## config.mk

```make
export PLATFORM = ihp-sg13g2
export DESIGN_NAME = lcd_cmd_host
export DESIGN_NICKNAME = d
export VERILOG_FILES = /design/src/rtl/lcd_pkg.sv /design/src/rtl/lcd_cmd_host_fifo.sv /design/src/rtl/lcd_cmd_host.sv
export SDC_FILE = /design/constraint.sdc
export NUM_CORES = 1
export LEC_CHECK = 0
export BUFFER_PORTS_ARGS = -buffer_cell sg13g2_buf_2
export CAP_MARGIN = 20
export CORE_MARGIN = 17
export CORE_UTILIZATION = 25
export CTS_BUF_LIST = sg13g2_buf_4 sg13g2_buf_8
export DETAILED_ROUTE_END_ITERATION = 8
export PLACE_DENSITY = 0.4
export SKIP_CTS_REPAIR_TIMING = 1
export SLEW_MARGIN = 20
export SYNTH_ARGS = -nofsm -noshare
export SYNTH_HDL_FRONTEND = slang
export SYNTH_HIERARCHICAL = 1
export SYNTH_SLANG_ARGS = --single-unit
```

## constraint.sdc

```tcl
create_clock -name clk -period 1.4 [get_ports clk]
set_input_delay 0.07 -clock clk [delete_from_list [all_inputs] [get_ports clk]]
set_output_delay 0.07 -clock clk [all_outputs]
set_load 0.03 [all_outputs]
```

## src/rtl/lcd_pkg.sv

```systemverilog
`default_nettype none
// ============================================================================
// Package  : lcd_pkg
// Brief    : Opcode constants and sequencer state encoding for lcd_cmd_host.
// Revision : 1.0
// ============================================================================
package lcd_pkg;

    localparam logic [3:0] CMD_WRITE        = 4'd0;
    localparam logic [3:0] CMD_INIT         = 4'd1;
    localparam logic [3:0] CMD_CLEAR        = 4'd2;
    localparam logic [3:0] CMD_DISP_ON      = 4'd3;
    localparam logic [3:0] CMD_DISP_OFF     = 4'd4;
    localparam logic [3:0] CMD_SET_ADDR     = 4'd5;
    localparam logic [3:0] CMD_SET_CONTRAST = 4'd6;
    localparam logic [3:0] CMD_SCROLL       = 4'd7;
    localparam logic [3:0] CMD_INVERT       = 4'd8;
    localparam logic [3:0] CMD_NORMAL       = 4'd9;
    localparam logic [3:0] CMD_SLEEP        = 4'd10;
    localparam logic [3:0] CMD_WAKE         = 4'd11;
    localparam logic [3:0] CMD_INV_THR      = 4'd12;

    typedef enum logic [2:0] {
        ST_IDLE       = 3'd0,
        ST_ISSUE      = 3'd1,
        ST_WAIT_BUSY  = 3'd2,
        ST_WAIT_READY = 3'd3,
        ST_WAIT_DONE  = 3'd4,
        ST_FINISH     = 3'd5,
        ST_FAULT      = 3'd6
    } lcd_state_t;

    function automatic logic is_write(input logic [3:0] op);
        return op == CMD_WRITE;
    endfunction

endpackage
`default_nettype wire

```

## src/rtl/lcd_cmd_host_fifo.sv

```systemverilog
`default_nettype none
// ============================================================================
// Module   : cmd_fifo
// Brief    : Synchronous power-of-two FIFO with full/empty flags and count.
// Revision : 1.0
// ============================================================================
module cmd_fifo #(
    parameter int DEPTH = 8,
    parameter int WIDTH = 4
) (
    input  logic                     clk,
    input  logic                     reset,
    input  logic                     push,
    input  logic [WIDTH-1:0]         push_data,
    input  logic                     pop,
    output logic [WIDTH-1:0]         head,
    output logic                     full,
    output logic                     empty,
    output logic [$clog2(DEPTH):0]   count
);

    localparam int AW = $clog2(DEPTH);
    localparam int CW = AW + 1;

    logic [WIDTH-1:0] mem_q [DEPTH];
    logic [WIDTH-1:0] mem_d [DEPTH];
    logic [AW-1:0]    wr_ptr_q, wr_ptr_d;
    logic [AW-1:0]    rd_ptr_q, rd_ptr_d;
    logic [CW-1:0]    count_q, count_d;
    logic             do_push, do_pop;

    assign full  = (count_q == CW'(DEPTH));
    assign empty = (count_q == '0);
    assign count = count_q;
    assign head  = mem_q[rd_ptr_q];

    always_comb begin
        do_push  = push && !full;
        do_pop   = pop && !empty;
        mem_d    = mem_q;
        wr_ptr_d = wr_ptr_q;
        rd_ptr_d = rd_ptr_q;
        if (do_push) begin
            mem_d[wr_ptr_q] = push_data;
            wr_ptr_d        = wr_ptr_q + 1'b1;
        end
        if (do_pop) begin
            rd_ptr_d = rd_ptr_q + 1'b1;
        end
        count_d = count_q + CW'(do_push) - CW'(do_pop);
    end

    // Storage needs no reset: pointers and count define which entries are valid.
    always_ff @(posedge clk) begin
        mem_q <= mem_d;
    end

    always_ff @(posedge clk or posedge reset) begin
        if (reset) begin
            wr_ptr_q <= '0;
            rd_ptr_q <= '0;
            count_q  <= '0;
        end else begin
            wr_ptr_q <= wr_ptr_d;
            rd_ptr_q <= rd_ptr_d;
            count_q  <= count_d;
        end
    end

endmodule
`default_nettype wire

```

## src/rtl/lcd_cmd_host.sv

```systemverilog
`default_nettype none
// ============================================================================
// Module   : lcd_cmd_host
// Brief    : Queues upstream LCD opcodes and issues them to the controller.
// Revision : 1.0
// ============================================================================
module lcd_cmd_host
    import lcd_pkg::*;
#(
    parameter int FIFO_DEPTH = 8,
    parameter int TIMEOUT    = 200
) (
    input  logic                          clk,
    input  logic                          reset,
    input  logic [3:0]                    push_cmd,
    input  logic                          push_valid,
    output logic                          push_ready,
    output logic [3:0]                    cmd,
    output logic                          cmd_valid,
    input  logic                          busy,
    input  logic                          done,
    output logic [$clog2(FIFO_DEPTH):0]   fifo_count,
    output logic [7:0]                    issued_count,
    output logic                          seq_done,
    output logic                          err_overflow,
    output logic                          err_timeout
);

    localparam int CW    = $clog2(FIFO_DEPTH) + 1;
    localparam int TMR_W = $clog2(TIMEOUT + 1);

    lcd_state_t        state_q, state_d;
    logic [3:0]        cmd_q, cmd_d;
    logic              cmd_valid_q, cmd_valid_d;
    logic [7:0]        issued_q, issued_d;
    logic              seq_done_q, seq_done_d;
    logic              ovf_q, ovf_d;
    logic              tmo_q, tmo_d;
    logic [TMR_W-1:0]  tmr_q, tmr_d;
    logic              closed_q, closed_d;
    logic              push_ready_q, push_ready_d;

    logic              fifo_push, fifo_pop;
    logic [3:0]        fifo_head;
    logic              fifo_full, fifo_empty;
    logic [CW-1:0]     fifo_cnt, cnt_next;

    assign fifo_push = push_valid && push_ready_q && !fifo_full;

    cmd_fifo #(
        .DEPTH (FIFO_DEPTH),
        .WIDTH (4)
    ) u_fifo (
        .clk       (clk),
        .reset     (reset),
        .push      (fifo_push),
        .push_data (push_cmd),
        .pop       (fifo_pop),
        .head      (fifo_head),
        .full      (fifo_full),
        .empty     (fifo_empty),
        .count     (fifo_cnt)
    );

    always_comb begin
        state_d     = state_q;
        cmd_d       = cmd_q;
        cmd_valid_d = 1'b0;
        issued_d    = issued_q;
        seq_done_d  = seq_done_q;
        ovf_d       = ovf_q | (push_valid & ~push_ready_q);
        tmo_d       = tmo_q;
        tmr_d       = tmr_q;
        closed_d    = closed_q;
        fifo_pop    = 1'b0;

        case (state_q)
            // Pop and strobe on the way into ISSUE so cmd_valid is a flop output.
            ST_IDLE: begin
                if (!busy && !fifo_empty) begin
                    state_d     = ST_ISSUE;
                    fifo_pop    = 1'b1;
                    cmd_d       = fifo_head;
                    cmd_valid_d = 1'b1;
                    if (issued_q != 8'hFF) begin
                        issued_d = issued_q + 8'd1;
                    end
                    if (is_write(fifo_head)) begin
                        closed_d = 1'b1;
                    end
                end
            end
            ST_ISSUE: begin
                tmr_d   = '0;
                state_d = is_write(cmd_q) ? ST_WAIT_DONE : ST_WAIT_BUSY;
            end
            ST_WAIT_BUSY: begin
                if (busy) begin
                    state_d = ST_WAIT_READY;
                end
            end
            ST_WAIT_READY: begin
                if (!busy) begin
                    state_d = ST_IDLE;
                end
            end
            // The ISSUE cycle plus the entry cycle account for the two missing counts.
            ST_WAIT_DONE: begin
                if (done) begin
                    state_d    = ST_FINISH;
                    seq_done_d = 1'b1;
                end else if (tmr_q == TMR_W'(TIMEOUT - 2)) begin
                    state_d = ST_FAULT;
                    tmo_d   = 1'b1;
                end else begin
                    tmr_d = tmr_q + 1'b1;
                end
            end
            ST_FINISH: begin
            end
            ST_FAULT: begin
            end
            default: begin
                state_d = ST_IDLE;
            end
        endcase

        cnt_next     = fifo_cnt + CW'(fifo_push) - CW'(fifo_pop);
        push_ready_d = !closed_d && (state_d != ST_FAULT) && (state_d != ST_FINISH)
                       && (cnt_next < CW'(FIFO_DEPTH));
    end

    always_ff @(posedge clk or posedge reset) begin
        if (reset) begin
            state_q      <= ST_IDLE;
            cmd_q        <= '0;
            cmd_valid_q  <= 1'b0;
            issued_q     <= '0;
            seq_done_q   <= 1'b0;
            ovf_q        <= 1'b0;
            tmo_q        <= 1'b0;
            tmr_q        <= '0;
            closed_q     <= 1'b0;
            push_ready_q <= 1'b0;
        end else begin
            state_q      <= state_d;
            cmd_q        <= cmd_d;
            cmd_valid_q  <= cmd_valid_d;
            issued_q     <= issued_d;
            seq_done_q   <= seq_done_d;
            ovf_q        <= ovf_d;
            tmo_q        <= tmo_d;
            tmr_q        <= tmr_d;
            closed_q     <= closed_d;
            push_ready_q <= push_ready_d;
        end
    end

    assign push_ready   = push_ready_q;
    assign cmd          = cmd_q;
    assign cmd_valid    = cmd_valid_q;
    assign fifo_count   = fifo_cnt;
    assign issued_count = issued_q;
    assign seq_done     = seq_done_q;
    assign err_overflow = ovf_q;
    assign err_timeout  = tmo_q;

endmodule
`default_nettype wire

```

==> results of run 1 <==
## logic make-up (layout without fill, tap and decap cells)
logic type / Yosys count / count (layout) / share of synthesized area, %
xor+xnor: 15 / 15 / 3.485
mux: 51 / 51 / 17.40
buf+inv: 24 / 114 / 3.050
other cells: 1 / 32 / 0.1162
simple gates: 92 / 92 / 14.03
compound gates: 39 / 39 / 6.243
flops: 71 / 71 / 55.68
## sequential cells by signal, indices dropped and copies added, names as in the netlist, 3 cells and up
| signal | cells |
|---|---|
| cmd | 4 |
| issued_count | 8 |
| state_q | 3 |
| tmr_q | 8 |
| u_fifo/count | 4 |
| u_fifo/mem_q | 32 |
| u_fifo/rd_ptr_q | 3 |
| u_fifo/wr_ptr_q | 3 |
## layer usage
layer | vias up | track usage [%]
Metal1 | 1306 | -
Metal3 | 15 | 7.189
Metal4 | 0 | 0
Metal2 | 1108 | 10.22
Metal5 | - | 0
## placed cells by master (no fill, tap or decap), types with 2 or more instances in the layout
| cell | count |
|---|---|
| buf_2 | 30 |
| dfrbpq_1 | 68 |
| buf_8 | 19 |
| nand3_1 | 8 |
| a21oi_2 | 2 |
| o21ai_1 | 19 |
| nor2_1 | 12 |
| tiehi | 32 |
| mux2_1 | 42 |
| nand2b_1 | 4 |
| buf_4 | 2 |
| a22oi_1 | 2 |
| nand4_1 | 10 |
| or2_1 | 4 |
| nor4_1 | 3 |
| a21o_1 | 6 |
| a21oi_1 | 9 |
| and4_1 | 2 |
| and3_1 | 2 |
| dfrbpq_2 | 3 |
| mux4_1 | 8 |
| nor2b_1 | 8 |
| nor2b_2 | 2 |
| inv_2 | 3 |
| nor3_2 | 2 |
| nor2_2 | 2 |
| inv_1 | 26 |
| nor3_1 | 7 |
| buf_1 | 34 |
| and2_2 | 3 |
| nor4_2 | 2 |
| xnor2_1 | 10 |
| xor2_1 | 5 |
| and2_1 | 4 |
| nand2_1 | 14 |
## worst paths after layout
| path | startpoint | endpoint | cells after the start |
|---|---|---|---|
| setup reg to reg | u_fifo/count[2] | u_fifo/mem_q[10] | 6 |
| max in group asynchronous | reset | u_fifo/rd_ptr_q[1] | 3 |
| hold / removal | push_valid | err_overflow | 2 |
| setup / recovery | u_fifo/count[2] | u_fifo/mem_q[10] | 6 |
| min in group asynchronous | reset | u_fifo/count[2] | 2 |
| hold reg to reg | err_timeout | err_timeout | 2 |
## through the flow
stage / util (%) / instances
after global placement: 28.20 / 373
after detailed placement: 28.20 / 373
after global routing: 30.61 / 414
after CTS: 30.18 / 405
final: 30.61 / 414
after floorplan: - / 324
## final cells by class
class | count | share of cell area [%]
clock inverter | 15 | 1.093
timing repair buffer | 68 | 7.967
multi-input combinational | 197 | 34.73
clock buffer | 17 | 5.368
sequential | 71 | 46.64
tie | 32 | 3.109
inverter | 14 | 1.093
## where the power goes
group,internal [mW],switching (mW)
clock network,0.915,0.606
registers,3.73,0.387
logic,1.05,0.889
## worst register-to-register path: stages, from the launching register on
cell,delay [ns]
dfrbpq_2,0.22
nor3_2,0.06
nand2_2,0.05
buf_1,0.11
buf_1,0.15
nand4_1,0.39
mux2_1,0.22
==> metrics.md, run 1 <==
| Metric | Value |
|---|---|
| Status | `finished with violations` |
| Failing checks | `max-fanout violations` |
| Count of different cell masters after synthesis | `39` |
| Highest routing layer actually used | `Metal4` |
| Slew margin rel. | `around 84%` |
| Critical path arrival | `1.42 ns` |
| N_diodes | `0` |
| Worst setup SP type | `flip-flop` |
| Largest net degree at the start of global routing | `17` |
| Fmax | `between 700 and 800 MHz` |
| Post-synthesis cell area | `6247 um2` |
| Synth area leaders | `dfrbpq_1 (56%), mux2_1 (12%), mux4_1 (4.9%), o21ai_1 (2.8%), xnor2_1 (2.3%)` |
| Crit-path most repeated cell | `buf_1` |
| DR pass1 iterations | `4` |
| Routed wl Metal3 | `roughly 5.1 mm` |
| Cells after Synth | `293` |
| Post-route setup slack | `0.09056 ns` |
| Crit path buf inv count | `2` |
| Die Area | `36890 um2` |
| Worst hold path class | `in2reg` |
| Dpl hpwl | `8.260 mm` |
| Top cells by count, synth | `dfrbpq_1 (71), mux2_1 (42), o21ai_1 (19)` |
| Power per cell area | `roughly 1000 nW/um2` |
| Final min period | `around 1.3 ns` |
| Sequential-to-total area share from yosys stat | `between 50% and 60%` |
| Initial DRC count | `about 140` |
| Worst Tran Pin Value | `0.4069 ns` |
| Unrepaired setup endpoints after global routing | `yes` |
| P_leak | `~1100 nW` |
| Clk Latency, worst-skew pair | `between 0.2 and 0.25 ns` |
| Leading area contributor after synthesis | `dfrbpq_1` |
| DR WL Metal4 | `between 50 and 60 um` |
| Routed wire per std cell | `26.78 um` |
| Wire length of the first global-routing pass | `roughly 17 mm` |
| Ordered cell list for the critical path | `nor3_2 > nand2_2 > buf_1 > buf_1 > nand4_1 > mux2_1` |
| CP max stage delay | `about 0.4 ns` |
| Syn_area_per_cell | `between 20 and 25 um2` |
| CTS tree | `built` |
| Avg Vias per Cell | `5.867` |
| Max cap viols | `0` |
| Setup TNS | `0 ns` |
| Synth Flop Type | `dfrbpq_1` |
| Max Slew Vio Count | `0` |
| Clock Tree Root | `buf_8` |
| Port bufs | `29` |
| Worst Path Max Fanout | `6` |
| DRT Metal2 WL | `slightly below 6 mm` |
| Total core area | `24400 um2` |
| Multi-input logic area | `between 2000 and 3000 um2` |
| Die Span Y | `about 190 um` |
| CP Capture Type | `flip-flop` |
| Worst-path clk slew | `roughly 0.030 ns` |
| Final Cell Area | `7470 um2` |
| Final Hold Fails | `0` |
| I/O Pins | `30` |
| Aggregate routed wire length | `11.09 mm` |
| Total CTS buffers | `17` |
| Layout area overhead | `19.58%` |
| Clk_skew | `0.007230 ns` |
| Sink Count | `between 70 and 80` |
| Crit-path slowest cell | `nand4_1` |
| Worst reg-to-reg setup slack | `between 0.09 and 0.1 ns` |
| Post-synthesis register bit count | `71` |
| YS warnings | `4` |
| Remaining global-route overflow | `0` |
| Hold WS | `roughly 0.06 ns` |
| Chip width | `between 150 and 200 um` |
| N_taps | `0` |
| Most frequent cell after synthesis | `dfrbpq_1` |
| Filler cells | `between 1500 and 2000` |
| Tot Pwr | `7.581 mW` |
| VDD IR max | `slightly above 8 mV` |
| Rows | `41` |
| RePlAce Congestion | `between 0.4 and 0.5` |
| Setup WS pre-CTS | `-0.06466 ns` |
| Max-fanout violation count | `1` |
| Dpl cell area | `around 6900 um2` |
| Critical path type | `reg2reg` |
| Kind of cell adding the most delay to the critical path | `simple AND/OR/NAND/NOR gates` |
| Initial core utilization | `about 26%` |
| DRC Markers | `0` |
| Nets | `410` |
| Synth top area share | `55.68%` |
| Layout cell share with drive strength beyond 1 | `roughly 17%` |
| WP data required | `1.51 ns` |
| Vias | `~2400` |
| CTS max path bufs | `2` |
| H-Tree Level Count | `4` |
| Final setup viols | `0` |
| Final worst path period share | `between 90 and 100%` |
| Vias in the first global route | `2527` |
| Initial antenna violation count | `0` |
| Routed Antenna Nets | `0` |
| Overall routing resource usage | `4.275%` |
| Register Area | `approximately 3500 um2` |
Power figures use the tool's default switching activity.
==> run 2, diff against run 1 <==
--- a/config.mk
+++ b/config.mk
@@ -11,7 +11,7 @@
 export CORE_UTILIZATION = 25
 export CTS_BUF_LIST = sg13g2_buf_4 sg13g2_buf_8
 export DETAILED_ROUTE_END_ITERATION = 8
-export PLACE_DENSITY = 0.4
+export PLACE_DENSITY = 0.38
 export SKIP_CTS_REPAIR_TIMING = 1
 export SLEW_MARGIN = 20
 export SYNTH_ARGS = -nofsm -noshare
==> constraint.sdc (replaced) <==
create_clock -name clk -period 1.3 [get_ports clk]
set_input_delay 0.065 -clock clk [delete_from_list [all_inputs] [get_ports clk]]
set_output_delay 0.065 -clock clk [all_outputs]
set_load 0.03 [all_outputs]
==> run 2 against run 1 <==
Against the previous run:
- the run ends with max-fanout violations, negative setup slack unresolved
- hold slack barely moved
- sequential cell count did not move
- final cell count is 3.6% higher
- non-clock buffer count is 15 higher
- largest cell class unchanged
- largest power group unchanged
==> metrics.md, run 2 (synthesized netlist as in run 1, its figures left out) <==
| Metric | Value |
|---|---|
| Status | `finished with violations` |
| Failing checks | `max-fanout violations, negative setup slack` |
| VDD IR max | `approximately 7.8 mV` |
| Initial antenna violation count | `0` |
| Port bufs | `29` |
| Crit-path most repeated cell | `buf_1` |
| P_leak | `roughly 1100 nW` |
| Setup WS pre-CTS | `-0.06157 ns` |
| Clk Latency, worst-skew pair | `0.22 ns` |
| Max reg flops | `32` |
| Aggregate routed wire length | `between 10 and 15 mm` |
| Initial DRC count | `64` |
| Layout cell share with drive strength beyond 1 | `between 10% and 20%` |
| Wire length of the first global-routing pass | `17.44 mm` |
| Unrepaired setup endpoints after global routing | `yes` |
| Crit-path slowest cell | `nand4_1` |
| Most frequent cells in the layout | `dfrbpq_1 (67), mux2_1 (42), buf_1 (42)` |
| Most common cell after layout, fill and taps aside | `dfrbpq_1` |
| DRT Metal2 WL | `5.689 mm` |
| Total CTS buffers | `17` |
| Final worst path period share | `101.4%` |
| Crit path buf inv count | `4` |
| Top reg by flops | `u_fifo/mem_q` |
| Final Hold Fails | `0` |
| WP data required | `roughly 1.4 ns` |
| Post-route setup slack | `-0.01853 ns` |
| Critical path arrival | `roughly 1.4 ns` |
| Worst Path Max Fanout | `5` |
| Remaining global-route overflow | `0` |
| DR pass1 iterations | `4` |
| Die Span Y | `192.1 um` |
| Placed insts | `about 380` |
| Final min period | `about 1.3 ns` |
| Rows | `roughly 40` |
| Worst hold path class | `in2reg` |
| CP max stage delay | `0.31 ns` |
| Fmax | `758.4 MHz` |
| Reg2reg path depth | `9` |
| Hold Crit Depth | `2` |
| DRC Markers | `0` |
| Layout area overhead | `22.19%` |
| CTS tree | `built` |
| Routed wire per std cell | `25.92 um` |
| Vias | `2436` |
| Chip width | `roughly 190 um` |
| Nets | `425` |
| Sink Count | `between 70 and 80` |
| Setup TNS | `-0.06433 ns` |
| Max Slew Vio Count | `0` |
| Routed Antenna Nets | `0` |
| Total core area | `roughly 24000 um2` |
| Crit Reg-Reg Startpoint | `u_fifo/count[0]` |
| RePlAce Congestion | `0.4470` |
| Clk_skew | `0.003595 ns` |
| Initial core utilization | `25.60%` |
| Worst reg-to-reg setup slack | `-0.02 ns` |
| Vias in the first global route | `2594` |
| Final setup viols | `4` |
| H-Tree Level Count | `4` |
| Power per cell area | `roughly 1100 nW/um2` |
| Max-fanout violation count | `1` |
| CTS max path bufs | `2` |
| Routed wl Metal3 | `5.331 mm` |
| Largest net degree at the start of global routing | `17` |
| Ordered cell list for the critical path | `nor3_2 > nand2_2 > inv_1 > nand3b_1 > inv_2 > buf_1 > buf_1 > nand4_1 > mux2_1` |
| Final non-filler cell total | `429` |
| Dpl hpwl | `8.102 mm` |
| Avg Vias per Cell | `between 5 and 6` |
| Worst-path clk slew | `0.03 ns` |
| Max cap viols | `0` |
| Worst Tran Pin Value | `0.3568 ns` |
| RR Endpoint | `u_fifo/mem_q[12]` |
| N_taps | `0` |
| Worst setup SP type | `flip-flop` |
| HP Start | `push_valid` |
| Clock Tree Root | `buf_8` |
| Hold path endpoint | `err_overflow` |
| Slew margin rel. | `85.77%` |
| CP Capture Type | `flip-flop` |
| N_diodes | `0` |
| Overall routing resource usage | `around 4.3%` |
| I/O Pins | `30` |
| DR WL Metal4 | `98 um` |
| Die Area | `about 37000 um2` |
| Critical path type | `reg2reg` |
| Kind of cell adding the most delay to the critical path | `simple AND/OR/NAND/NOR gates` |
run 2: how the worst max path moves through the flow:
stage                             to  slack, ns  cells after the start       startpoint
detailed placement   u_fifo/mem_q[4]      -0.06                      7  u_fifo/count[1]
floorplan            u_fifo/mem_q[0]      -0.07                     11  u_fifo/count[2]
global placement     u_fifo/mem_q[4]      -0.06                      7  u_fifo/count[1]
CTS                  u_fifo/mem_q[4]      -0.09                      7  u_fifo/count[1]
global route        u_fifo/mem_q[13]      -0.11                      9  u_fifo/count[0]
finish              u_fifo/mem_q[12]      -0.02                      9  u_fifo/count[0]
run 2: worst reg2reg max path, stage by stage, from the launching register on:
cell and delay (ns):
dfrbpq_2 0.19, nor3_2 0.04, nand2_2 0.03, inv_1 0.03, nand3b_1 0.15, inv_2 0.08
buf_1 0.09, buf_1 0.07, nand4_1 0.31, mux2_1 0.21
run 2: power breakdown:
group	total, mW	switching (mW)	internal, mW
sequential	4.40	0.369	4.03
clock	1.61	0.625	0.985
combinational	2.26	1.05	1.21
total	8.27	2.04	6.23
run 2: layout make-up:
cell class	instances	area (um2)
Fill cell	1624	16770
Sequential cell	71	3485
Multi-Input combinational cell	197	2609
Timing Repair Buffer	83	738.5
Clock buffer	17	401.0
Tie cell	32	232.2
Inverter	14	85.28
Clock inverter	15	81.65
run 2: stage by stage:
step	hold slack, ns	power [mW]	utilization, %	area, um2
final	0.05869	8.266	31.28	7633
after detailed placement	0.2735	6.650	28.69	7000
after CTS	0.04147	8.300	30.67	7483
after global routing	0.03817	8.742	31.28	7633
after floorplan	0.1900	5.961	-	6519
after global placement	0.2713	6.658	28.69	7000
run 2: routing by layer:
| metal | up-vias | global-route usage (%) | share of wire, % |
|---|---|---|---|
| Metal2 | 1088 | 9.733 | 51 |
| Metal3 | 11 | 7.594 | 48 |
| Metal4 | 0 | 0 | 0.88 |
| Metal1 | 1337 | - | - |
| Metal5 | - | 0 | 0 |
